==> src/rtl/mux4_arb_pkg.sv <==
// ============================================================================
// Module  : mux4_arb_pkg
// Purpose : Shared types and sizes for the 4-way round-robin mux arbiter.
// Revision: 1.0 - initial release
// ============================================================================
`default_nettype none

package mux4_arb_pkg;

  localparam int NUM_REQ = 4;
  localparam int SEL_W   = 2;
  localparam int HOLD_W  = 4;

  typedef enum logic [0:0] {
    IDLE = 1'b0,
    BUSY = 1'b1
  } arb_state_e;

endpackage

`default_nettype wire

==> src/rtl/rr_pick4.sv <==
// ============================================================================
// Module  : rr_pick4
// Purpose : Combinational round-robin picker: first set request at or after
//           the pointer, returned as one-hot and as index.
// Revision: 1.0 - initial release
// ============================================================================
`default_nettype none

module rr_pick4
  import mux4_arb_pkg::*;
(
  input  logic [NUM_REQ-1:0] i_req,
  input  logic [SEL_W-1:0]   i_ptr,
  output logic [NUM_REQ-1:0] o_gnt,
  output logic [SEL_W-1:0]   o_idx,
  output logic               o_any
);

  logic [SEL_W-1:0] w_idx;

  always_comb begin
    o_gnt = '0;
    o_idx = '0;
    o_any = 1'b0;
    w_idx = '0;
    for (int k = 0; k < NUM_REQ; k++) begin
      // 2-bit addition wraps naturally, giving the modulo-4 search order
      w_idx = i_ptr + SEL_W'(k);
      if (!o_any && i_req[w_idx]) begin
        o_any        = 1'b1;
        o_idx        = w_idx;
        o_gnt[w_idx] = 1'b1;
      end
    end
  end

endmodule

`default_nettype wire

==> src/rtl/mux4_rr_arbiter.sv <==
// ============================================================================
// Module  : mux4_rr_arbiter
// Purpose : Round-robin arbiter for a shared 4:1 mux path with registered
//           grant/select and a one-cycle registered datapath.
//           Define MUX4_ARB_LOCK_EN to enable LOCK-based grant holding.
// Revision: 1.0 - initial release
// ============================================================================
`default_nettype none

module mux4_rr_arbiter
  import mux4_arb_pkg::*;
#(
  parameter int MAX_HOLD = 4
)
(
  input  logic               CLK,
  input  logic               RST,
  input  logic [NUM_REQ-1:0] REQ,
  input  logic               LOCK,
  input  logic [NUM_REQ-1:0] D,
  output logic [NUM_REQ-1:0] GNT,
  output logic [SEL_W-1:0]   SEL,
  output logic               Y,
  output logic               VALID
);

  arb_state_e         state_q, state_d;
  logic [NUM_REQ-1:0] gnt_q,   gnt_d;
  logic [SEL_W-1:0]   sel_q,   sel_d;
  logic [SEL_W-1:0]   ptr_q,   ptr_d;
  logic               y_q,     y_d;
  logic               valid_q, valid_d;

  logic [NUM_REQ-1:0] w_win_gnt;
  logic [SEL_W-1:0]   w_win_idx;
  logic               w_win_any;
  logic               w_extend;

  rr_pick4 u_pick (
    .i_req (REQ),
    .i_ptr (ptr_q),
    .o_gnt (w_win_gnt),
    .o_idx (w_win_idx),
    .o_any (w_win_any)
  );

`ifdef MUX4_ARB_LOCK_EN
  logic [HOLD_W-1:0] hold_q, hold_d;

  // Extension only while below the limit, so the counter saturates at MAX_HOLD
  assign w_extend = (state_q == BUSY) && LOCK && REQ[sel_q] &&
                    (hold_q < HOLD_W'(MAX_HOLD));

  always_comb begin
    hold_d = hold_q;
    if (w_extend) begin
      hold_d = hold_q + HOLD_W'(1);
    end else if (w_win_any) begin
      hold_d = HOLD_W'(1);
    end
  end

  always_ff @(posedge CLK or posedge RST) begin
    if (RST) begin
      hold_q <= '0;
    end else begin
      hold_q <= hold_d;
    end
  end
`else
  logic w_unused_cfg;
  assign w_unused_cfg = LOCK ^ (MAX_HOLD == 0);
  assign w_extend     = 1'b0;
`endif

  always_comb begin
    state_d = state_q;
    gnt_d   = gnt_q;
    sel_d   = sel_q;
    ptr_d   = ptr_q;
    if (w_extend) begin
      state_d = BUSY;
    end else if (w_win_any) begin
      // Pointer already sits past the grantee, so it is searched last
      state_d = BUSY;
      gnt_d   = w_win_gnt;
      sel_d   = w_win_idx;
      ptr_d   = w_win_idx + SEL_W'(1);
    end else begin
      state_d = IDLE;
      gnt_d   = '0;
    end
  end

  always_comb begin
    valid_d = (state_q == BUSY);
    y_d     = valid_d ? D[sel_q] : y_q;
  end

  always_ff @(posedge CLK or posedge RST) begin
    if (RST) begin
      state_q <= IDLE;
      gnt_q   <= '0;
      sel_q   <= '0;
      ptr_q   <= '0;
      y_q     <= 1'b0;
      valid_q <= 1'b0;
    end else begin
      state_q <= state_d;
      gnt_q   <= gnt_d;
      sel_q   <= sel_d;
      ptr_q   <= ptr_d;
      y_q     <= y_d;
      valid_q <= valid_d;
    end
  end

  assign GNT   = gnt_q;
  assign SEL   = sel_q;
  assign Y     = y_q;
  assign VALID = valid_q;

endmodule

`default_nettype wire
==> config.mk <==
export PLATFORM = asap7
export DESIGN_NAME = mux4_rr_arbiter
export DESIGN_NICKNAME = d
export VERILOG_FILES = /design/src/rtl/mux4_arb_pkg.sv /design/src/rtl/rr_pick4.sv /design/src/rtl/mux4_rr_arbiter.sv
export SDC_FILE = /design/constraint.sdc
export NUM_CORES = 1
export LEC_CHECK = 0
export ABC_AREA = 1
export BUFFER_PORTS_ARGS = -buffer_cell BUFx2_ASAP7_75t_R
export CORE_AREA = 1.2 1.2 6.5 7.2
export CORNER = TC
export DETAILED_ROUTE_END_ITERATION = 10
export DIE_AREA = 0 0 7.7 8.4
export PLACE_DENSITY = 0.83
export RECOVER_POWER = 100
export SLEW_MARGIN = 20
export SYNTH_ARGS = -nofsm -noshare
export SYNTH_HDL_FRONTEND = slang
export SYNTH_HIERARCHICAL = 1
export SYNTH_MINIMUM_KEEP_SIZE = 0
export SYNTH_SLANG_ARGS = --single-unit
==> constraint.sdc <==
# times in ps, capacitances in fF
create_clock -name CLK -period 430 [get_ports CLK]
set_input_delay 21.5 -clock CLK [delete_from_list [all_inputs] [get_ports CLK]]
set_output_delay 21.5 -clock CLK [all_outputs]
set_load 1 [all_outputs]
==> results.sh, run 1 <==
export IMPL_dieArea_um2=64.7
export IMPL_avgSynthCellArea_um2=0.128
export IMPL_row_count=21
export IMPL_fillCellCount=177
export IMPL_drt_pass1_iterations=2
export IMPL_core_um2=29.7
export IMPL_p_seq_share_pct=18.7
export IMPL_clkPwrFrac_pct=7.7
export IMPL_crit_path_start_kind="flop"
export IMPL_syn_area_um2=16.0
export IMPL_cts_sinks=11
export IMPL_ios=19
export IMPL_drive_gt1_share_pct=29.5
export IMPL_root_buffer="BUFx2"
export IMPL_drt_wl_total_um=222
export IMPL_worstPathArrival_ps=409
export IMPL_pwr_density_cell_mw_per_mm2=18700
export IMPL_clk_path_buf_depth=2
export IMPL_yosysWarnings=33
export IMPL_cts_setup_buffers=0
export IMPL_clock_latency_ps=40
export IMPL_maxSlewHeadroom_pct=71.6
export IMPL_synth_top_area_share_pct=26.1
export IMPL_dp_slack_ps=70.7
export IMPL_fin_setup_tns_ps=0
export IMPL_yosysSeqAreaShare_pct=26.1
export IMPL_hold_class="primary input to flop"
export IMPL_power_switching_w=0.000180
export IMPL_drtIter0Drc=7
export IMPL_pwr_share_comb_pct=73.7
export IMPL_syn_to_final_growth_pct=17.3
export IMPL_hold_violations=0
export IMPL_path_class="flop to flop"
export IMPL_period_minus_slack_ps=386
export IMPL_drc_errors=0
export IMPL_synth_most_common_cell="INVx1"
export IMPL_ys_async_sr_fraction_pct=100
export IMPL_leakage_nw=11.8
export IMPL_nNetsFinal=168
export IMPL_synthTopCellsByCount="18 x INVx1, 15 x NAND2x1, 15 x NOR2x1, 13 x NAND3x1, 11 x DFFASRHQNx1"
export IMPL_fmax_ghz=2.59
export IMPL_ys_types=25
export IMPL_clk_pin_slew_ps=20
export IMPL_synth_ff_type="DFFASRHQNx1"
export IMPL_m4WireLength_um=14
export IMPL_tightest_slew_ps=90.8
export IMPL_h_tree_depth=1
export IMPL_grt_pass1_wl_um=414
export IMPL_numCtsBuffers=3
export IMPL_start_util_pct=53.7
export IMPL_floorplan_die_height_um=8.40
export IMPL_end_kind="flop"
export IMPL_synthCells=125
export IMPL_status="finished, final reports clean"
export IMPL_die_w_um=7.70
export IMPL_worstPathRequired_ps=453
export IMPL_wl_m3_um=124
export IMPL_grt_pass1_vias=1043
export IMPL_synth_area_leaders="DFFASRHQNx1 26%, NAND3x1 13%, NAND2x1 8.2%, NOR2x1 8.2%, AOI21x1 7.3%"
export IMPL_slew_viol_final=0
export IMPL_ys_ff_latch=11
export IMPL_fin_ws_ps=44.4
export IMPL_drv_cap=0
export IMPL_final_setup_viol_count=0
export IMPL_final_antenna_net_count=0
export IMPL_post_drt_wl_per_cell_um=1.12
export IMPL_rsz0062_at_grt="no"
export IMPL_utilization_pct=63.0
export IMPL_place_hpwl_um=206
export IMPL_vias=982
export IMPL_ir_worst_vdd_uv=9310
export IMPL_cts_tree="built"
export IMPL_switching_share_pct=51.5
export IMPL_internal_power_w=0.000170
export IMPL_post_route_period_util_pct=89.7
export IMPL_numPortBuffers=17
export IMPL_skew_ps=2.69
export IMPL_antenna_cells=0
export IMPL_cts_hold_buf=1
export IMPL_grt_start_max_net_pins=13
export IMPL_wl_m2_um=73
export IMPL_yosysTopAreaCell="DFFASRHQNx1"
export IMPL_via_per_inst=4.96
export IMPL_path_max_fanout=7
export IMPL_grt_overflow=0
export IMPL_grt_usage_pct=4.87
export IMPL_place_congestion=0.471
export IMPL_post_cts_resize_count=0
[worst max-delay path, stage by stage, from the launching register on]
cell and delay, ps:
DFFASRHQNx1 66, INVx1 40, BUFx2 45, AND2x2 26, NOR2x1 15, OAI21x1 28, INVx1 44, NAND3x1 38
NAND2x2 13, XOR2x2 33, AO21x1 18
[kinds of logic (layout without fill, tap and decap cells)]
kind of cell              after synthesis  count (layout)  synth area share (%)
xor gates and xnor gates                3               3                  3.20
buffers and inverters                  28              49                  13.2
AOI/OAI and AO/OA                      24              24                  17.6
DFF                                    11              11                  26.1
other                                   1              11                 0.274
and+or+nand+nor                        58              58                  39.7
[path summary, 6_finish.rpt]
kind | from | to | slack [ps] | depth (start not counted)
max | ptr_q[0] | ptr_q[1] | 44 | 10
min | D[3] | Y | 2 | 3
max reg2reg | ptr_q[0] | ptr_q[1] | 44 | 10
min reg2reg | ptr_q[0] | ptr_q[0] | 57 | 1
max in group asynchronous | RST | ptr_q[0] | 394 | 3
min in group asynchronous | RST | ptr_q[1] | 13 | 3
[flip-flops by register name, summed over array words and instances (netlist names)]
signal / cells
GNT: 4
SEL: 2
VALID: 1
Y: 1
ptr_q: 2
state_q: 1
[power by group through the flow]
stage,Sequential (W),Combinational (W),Clock [W]
after floorplan,0.0000652,0.000248,0
after global placement,0.0000660,0.000257,0
after detailed placement,0.0000665,0.000262,0
after CTS,0.0000656,0.000262,0.0000270
after global routing,0.0000666,0.000274,0.0000283
final,0.0000653,0.000258,0.0000268
[layer usage]
metal / global-route usage (%) / vias up / part of all wire [%]
M6: 0 / 0 / 0
M7: 0 / - / 0
M3: 11.3 / 29 / 56
M1: - / 433 / -
M2: 8.62 / 513 / 33
M5: 2.14 / 0 / 4.5
M4: 1.41 / 7 / 6.3
[area by class of cell]
cell class,instances,area (um2),share of cell area [%]
clock buffer,4,0.423,2.26
inverter,24,1.27,6.78
multi-input combinational,85,9.58,51.2
sequential,11,4.17,22.3
tap,42,1.22,6.55
tie,11,0.481,2.57
timing repair buffer,21,1.56,8.34
[cell usage in the layout, fill, tap and decap left out, drive strengths merged]
cell       netlist  routed
AO21             3       3
OA21             2       2
XNOR2            1       1
AOI21           10      10
AND2             8       8
NOR3             1       1
NAND2           17      17
XOR2             2       2
AND3             1       1
BUF              4      25
OAI21            8       8
DFFASRHQN       11      11
INV             24      24
OR2              1       1
NOR2            17      17
AO31             1       1
TIEHI            1      11
NAND3           13      13
[metrics by stage]
step | instance area [um2] | std cells | hold slack, ps | total power [W]
final | 18.7 | 198 | 2.29 | 0.000350
after global routing | 18.7 | 198 | 0.880 | 0.000368
after CTS | 18.8 | 198 | 1.78 | 0.000355
after detailed placement | 18.3 | 193 | 44.2 | 0.000328
after global placement | 18.3 | 193 | 43.7 | 0.000323
after floorplan | 16.4 | 135 | 23.1 | 0.000313
Note: power is estimated with default switching activity, not from simulation.
==> run 2: changes to the inputs <==
- CTS_BUF_LIST: unset -> BUFx16f_ASAP7_75t_R
==> results.sh, run 2 (synthesized netlist as in run 1, its figures left out) <==
export IMPL_status="finished, final reports clean"
export IMPL_reg2reg_depth=10
export IMPL_drive_gt1_share_pct=29.0
export IMPL_drt_wl_total_um=224
export IMPL_path_max_fanout=7
export IMPL_leakage_nw=12.8
export IMPL_ios=19
export IMPL_power_switching_w=0.000185
export IMPL_vias=988
export IMPL_cts_hold_buf=0
export IMPL_tightest_slew_ps=90.8
export IMPL_dp_slack_ps=70.7
export IMPL_period_minus_slack_ps=383
export IMPL_nNetsFinal=167
export IMPL_post_route_period_util_pct=89.1
export IMPL_core_um2=29.7
export IMPL_worstPathRequired_ps=446
export IMPL_path_class="flop to flop"
export IMPL_topRoutingLayerUsed="M5"
export IMPL_rsz0062_at_grt="no"
export IMPL_largest_reg_flops=4
export IMPL_drv_cap=0
export IMPL_crit_path_start_kind="flop"
export IMPL_place_hpwl_um=206
export IMPL_slew_viol_final=0
export IMPL_drtIter0Drc=6
export IMPL_final_antenna_net_count=0
export IMPL_grt_start_max_net_pins=13
export IMPL_ir_worst_vdd_uv=11700
export IMPL_place_congestion=0.471
export IMPL_p_seq_share_pct=17.0
export IMPL_clock_latency_ps=34
export IMPL_hold_class="primary input to async pin"
export IMPL_clk_path_buf_depth=2
export IMPL_floorplan_die_height_um=8.40
export IMPL_antenna_cells=0
export IMPL_dieArea_um2=64.7
export IMPL_grt_pass1_vias=1052
export IMPL_fmax_ghz=2.61
export IMPL_hold_violations=0
export IMPL_grt_pass1_wl_um=421
export IMPL_h_tree_depth=1
export IMPL_wl_m2_um=75
export IMPL_fin_ws_ps=47.0
export IMPL_switching_share_pct=47.8
export IMPL_cts_sinks=11
export IMPL_skew_ps=0.890
export IMPL_syn_to_final_growth_pct=20.6
export IMPL_numPortBuffers=17
export IMPL_end_kind="flop"
export IMPL_grt_overflow=0
export IMPL_post_drt_wl_per_cell_um=1.14
export IMPL_m4WireLength_um=14
export IMPL_wl_m3_um=124
export IMPL_internal_power_w=0.000202
export IMPL_fin_setup_tns_ps=0
export IMPL_row_count=21
export IMPL_root_buffer="BUFx16f"
export IMPL_start_util_pct=53.7
export IMPL_worstPathArrival_ps=399
export IMPL_maxSlewHeadroom_pct=71.6
export IMPL_numCtsBuffers=3
export IMPL_utilization_pct=64.8
export IMPL_final_setup_viol_count=0
export IMPL_reg2reg_from="ptr_q[0]"
export IMPL_layout_commonest_cell="INVx1"
export IMPL_most_common_layout_cells="19 x INVx1, 18 x BUFx2, 16 x NOR2x1"
export IMPL_pwr_density_cell_mw_per_mm2=20100
export IMPL_cts_tree="built"
export IMPL_drc_errors=0
export IMPL_clkPwrFrac_pct=16.3
export IMPL_drt_pass1_iterations=2
export IMPL_cts_setup_buffers=0
export IMPL_crit_start="ptr_q[0]"
export IMPL_clk_pin_slew_ps=8
export IMPL_pwr_share_comb_pct=66.7
export IMPL_die_w_um=7.70
export IMPL_p_total_w=0.000387
export IMPL_grt_usage_pct=4.91
export IMPL_via_per_inst=5.02
export IMPL_post_cts_resize_count=0
run 2: per-stage QoR:
stage	hold WS (ps)	area, um2	instances
after global routing	9.45	19.2	197
after global placement	43.7	18.3	193
after detailed placement	44.2	18.3	193
final	6.87	19.2	197
after floorplan	23.1	16.4	135
after CTS	7.16	19.3	197
run 2: final timing paths:
path                            endpoint  slack (ps)
max in group asynchronous         SEL[0]         405
worst max-delay path            ptr_q[1]          47
worst min register to register  ptr_q[0]          58
worst max register to register  ptr_q[1]          47
min in group CLK                       Y          11
worst min-delay path              GNT[1]           7
run 2: layer usage:
layer | GRT usage (%) | vias up
M7 | 0 | -
M6 | 0 | 0
M5 | 1.94 | 0
M4 | 1.41 | 6
M3 | 11.4 | 23
M2 | 8.91 | 528
M1 | - | 431
run 2: critical path: stages, from the launching register on:
cell and delay, ps:
DFFASRHQNx1 62, INVx1 40, BUFx2 45, AND2x2 26, NOR2x1 15, OAI21x1 28
INVx1 44, NAND3x1 38, NAND2x2 14, XOR2x2 33, AO21x1 17
run 2: layout make-up:
cell class                      instances  area (um2)
Inverter                               24        1.27
Clock buffer                            3       0.962
Sequential cell                        11        4.17
Clock inverter                          1      0.0583
Multi-Input combinational cell         85        9.58
Tap cell                               42        1.22
Fill cell                             166        10.5
Tie cell                               11       0.481
Timing Repair Buffer                   20        1.49
run 2: power groups by stage:
| stage | Sequential [W] | Clock, W | Combinational [W] |
|---|---|---|---|
| floorplan | 0.0000652 | 0 | 0.000248 |
| global placement | 0.0000660 | 0 | 0.000257 |
| detailed placement | 0.0000665 | 0 | 0.000262 |
| CTS | 0.0000662 | 0.0000634 | 0.000262 |
| global route | 0.0000672 | 0.0000649 | 0.000274 |
| finish | 0.0000658 | 0.0000629 | 0.000258 |
==> run 3: changes to the inputs <==
- CELL_PAD_IN_SITES_DETAIL_PLACEMENT: unset -> 0
- CELL_PAD_IN_SITES_GLOBAL_PLACEMENT: unset -> 1
- CORE_AREA: 1.2 1.2 6.5 7.2 -> 1.2 1.2 7 7.8
- DIE_AREA: 0 0 7.7 8.4 -> 0 0 8.2 9
- PLACE_DENSITY: 0.83 -> 0.86
==> results.sh, run 3 (synthesized netlist as in run 1, its figures left out) <==
export IMPL_status="finished, final reports clean"
export IMPL_grt_pass1_vias=1076
export IMPL_crit_path_start_kind="flop"
export IMPL_clock_latency_ps=35
export IMPL_period_minus_slack_ps=376
export IMPL_grt_pass1_wl_um=448
export IMPL_post_route_period_util_pct=87.4
export IMPL_path_class="flop to flop"
export IMPL_nNetsFinal=166
export IMPL_place_congestion=0.455
export IMPL_hold_violations=0
export IMPL_drtIter0Drc=16
export IMPL_pwr_density_cell_mw_per_mm2=19900
export IMPL_drv_cap=0
export IMPL_fin_setup_tns_ps=0
export IMPL_drc_errors=0
export IMPL_utilization_pct=54.0
export IMPL_most_common_layout_cells="19 x INVx1, 18 x BUFx2, 16 x NAND2x1, 16 x NOR2x1, 13 x NAND3x1"
export IMPL_place_hpwl_um=215
export IMPL_floorplan_die_height_um=9
export IMPL_drt_pass1_iterations=2
export IMPL_h_tree_depth=1
export IMPL_root_buffer="BUFx16f"
export IMPL_clk_path_buf_depth=2
export IMPL_die_w_um=8.20
export IMPL_final_antenna_net_count=0
export IMPL_stdcell_count=200
export IMPL_post_cts_resize_count=0
export IMPL_end_kind="flop"
export IMPL_slew_viol_final=0
export IMPL_numCtsBuffers=3
export IMPL_post_drt_wl_per_cell_um=1.16
export IMPL_grt_overflow=0
export IMPL_clk_pin_slew_ps=8
export IMPL_path_max_fanout=7
export IMPL_drt_wl_total_um=232
export IMPL_worstPathRequired_ps=447
export IMPL_syn_to_final_growth_pct=20.4
export IMPL_wl_m3_um=128
export IMPL_worstPathArrival_ps=393
export IMPL_maxSlewHeadroom_pct=71.9
export IMPL_start_util_pct=44.9
export IMPL_grt_usage_pct=4.61
export IMPL_rsz0062_at_grt="no"
export IMPL_ir_worst_vdd_uv=14900
export IMPL_ios=19
export IMPL_row_count=23
export IMPL_final_setup_viol_count=0
export IMPL_drive_gt1_share_pct=27.9
export IMPL_wl_m2_um=79
export IMPL_via_per_inst=4.91
export IMPL_cts_sinks=11
export IMPL_cts_tree="built"
export IMPL_numPortBuffers=17
export IMPL_antenna_cells=0
export IMPL_core_um2=35.5
export IMPL_leakage_nw=12.6
export IMPL_vias=982
export IMPL_place_inst=196
export IMPL_tightest_slew_ps=89.8
export IMPL_m4WireLength_um=12
export IMPL_fmax_ghz=2.66
export IMPL_grt_start_max_net_pins=13
export IMPL_cts_setup_buffers=0
export IMPL_layout_commonest_cell="INVx1"
export IMPL_dieArea_um2=73.8
export IMPL_cts_hold_buf=0
export IMPL_hold_class="primary input to async pin"
export IMPL_largest_reg_flops=4
export IMPL_skew_ps=1.03
## run 3: path summary, 6_finish.rpt
check	from	to	slack (ps)	cells past startpoint
max in group asynchronous	RST	SEL[1]	404	2
setup reg to reg	ptr_q[0]	ptr_q[1]	54	11
hold reg to reg	ptr_q[0]	ptr_q[0]	58	1
setup / recovery	ptr_q[0]	ptr_q[1]	54	11
min in group CLK	D[3]	Y	12	3
hold / removal	RST	GNT[3]	7	2
## run 3: worst max-delay path: stages (launching register included)
cell	delay (ps)
DFFASRHQNx1	62
INVx1	42
BUFx2	46
NOR2x1	25
OAI21x1	28
AOI21x1	40
INVx2	18
NOR2x1	13
NOR2x1	18
NAND2x2	12
XOR2x2	33
AO21x1	18
## run 3: area by class of cell
type | instances | area, um2
Inverter | 24 | 1.28
Clock buffer | 3 | 0.962
Sequential cell | 11 | 4.17
Tap cell | 46 | 1.34
Fill cell | 203 | 16.3
Multi-Input combinational cell | 85 | 9.52
Tie cell | 11 | 0.481
Clock inverter | 1 | 0.0437
Timing Repair Buffer | 19 | 1.40
## run 3: per-stage QoR
| step | power, W | hold slack [ps] | setup slack (ps) | instance area (um2) |
|---|---|---|---|---|
| floorplan | 0.000313 | 23.1 | 107 | 16.4 |
| global placement | 0.000323 | 43.6 | 70.5 | 18.3 |
| detailed placement | 0.000327 | 44.9 | 67.7 | 18.3 |
| CTS | 0.000389 | 7.76 | 66.1 | 19.3 |
| global route | 0.000401 | 10.6 | 35.3 | 19.2 |
| finish | 0.000381 | 7.16 | 54.3 | 19.2 |
## run 3: where the power goes
part           total [W]  switching (W)  internal (W)  leakage [nW]
Sequential     0.0000660      0.0000128     0.0000532          1.96
Combinational   0.000253       0.000155     0.0000981          9.04
Clock          0.0000618      0.0000133     0.0000485          1.56
Total           0.000381       0.000181      0.000200          12.6
## run 3: routing by layer
metal | track usage, % | vias up | share of wire, %
M3 | 11.1 | 29 | 55
M2 | 8.36 | 515 | 34
M7 | 0 | - | 0
M1 | - | 429 | -
M6 | 0 | 0 | 0
M4 | 0.947 | 9 | 5.2
M5 | 1.82 | 0 | 4.7
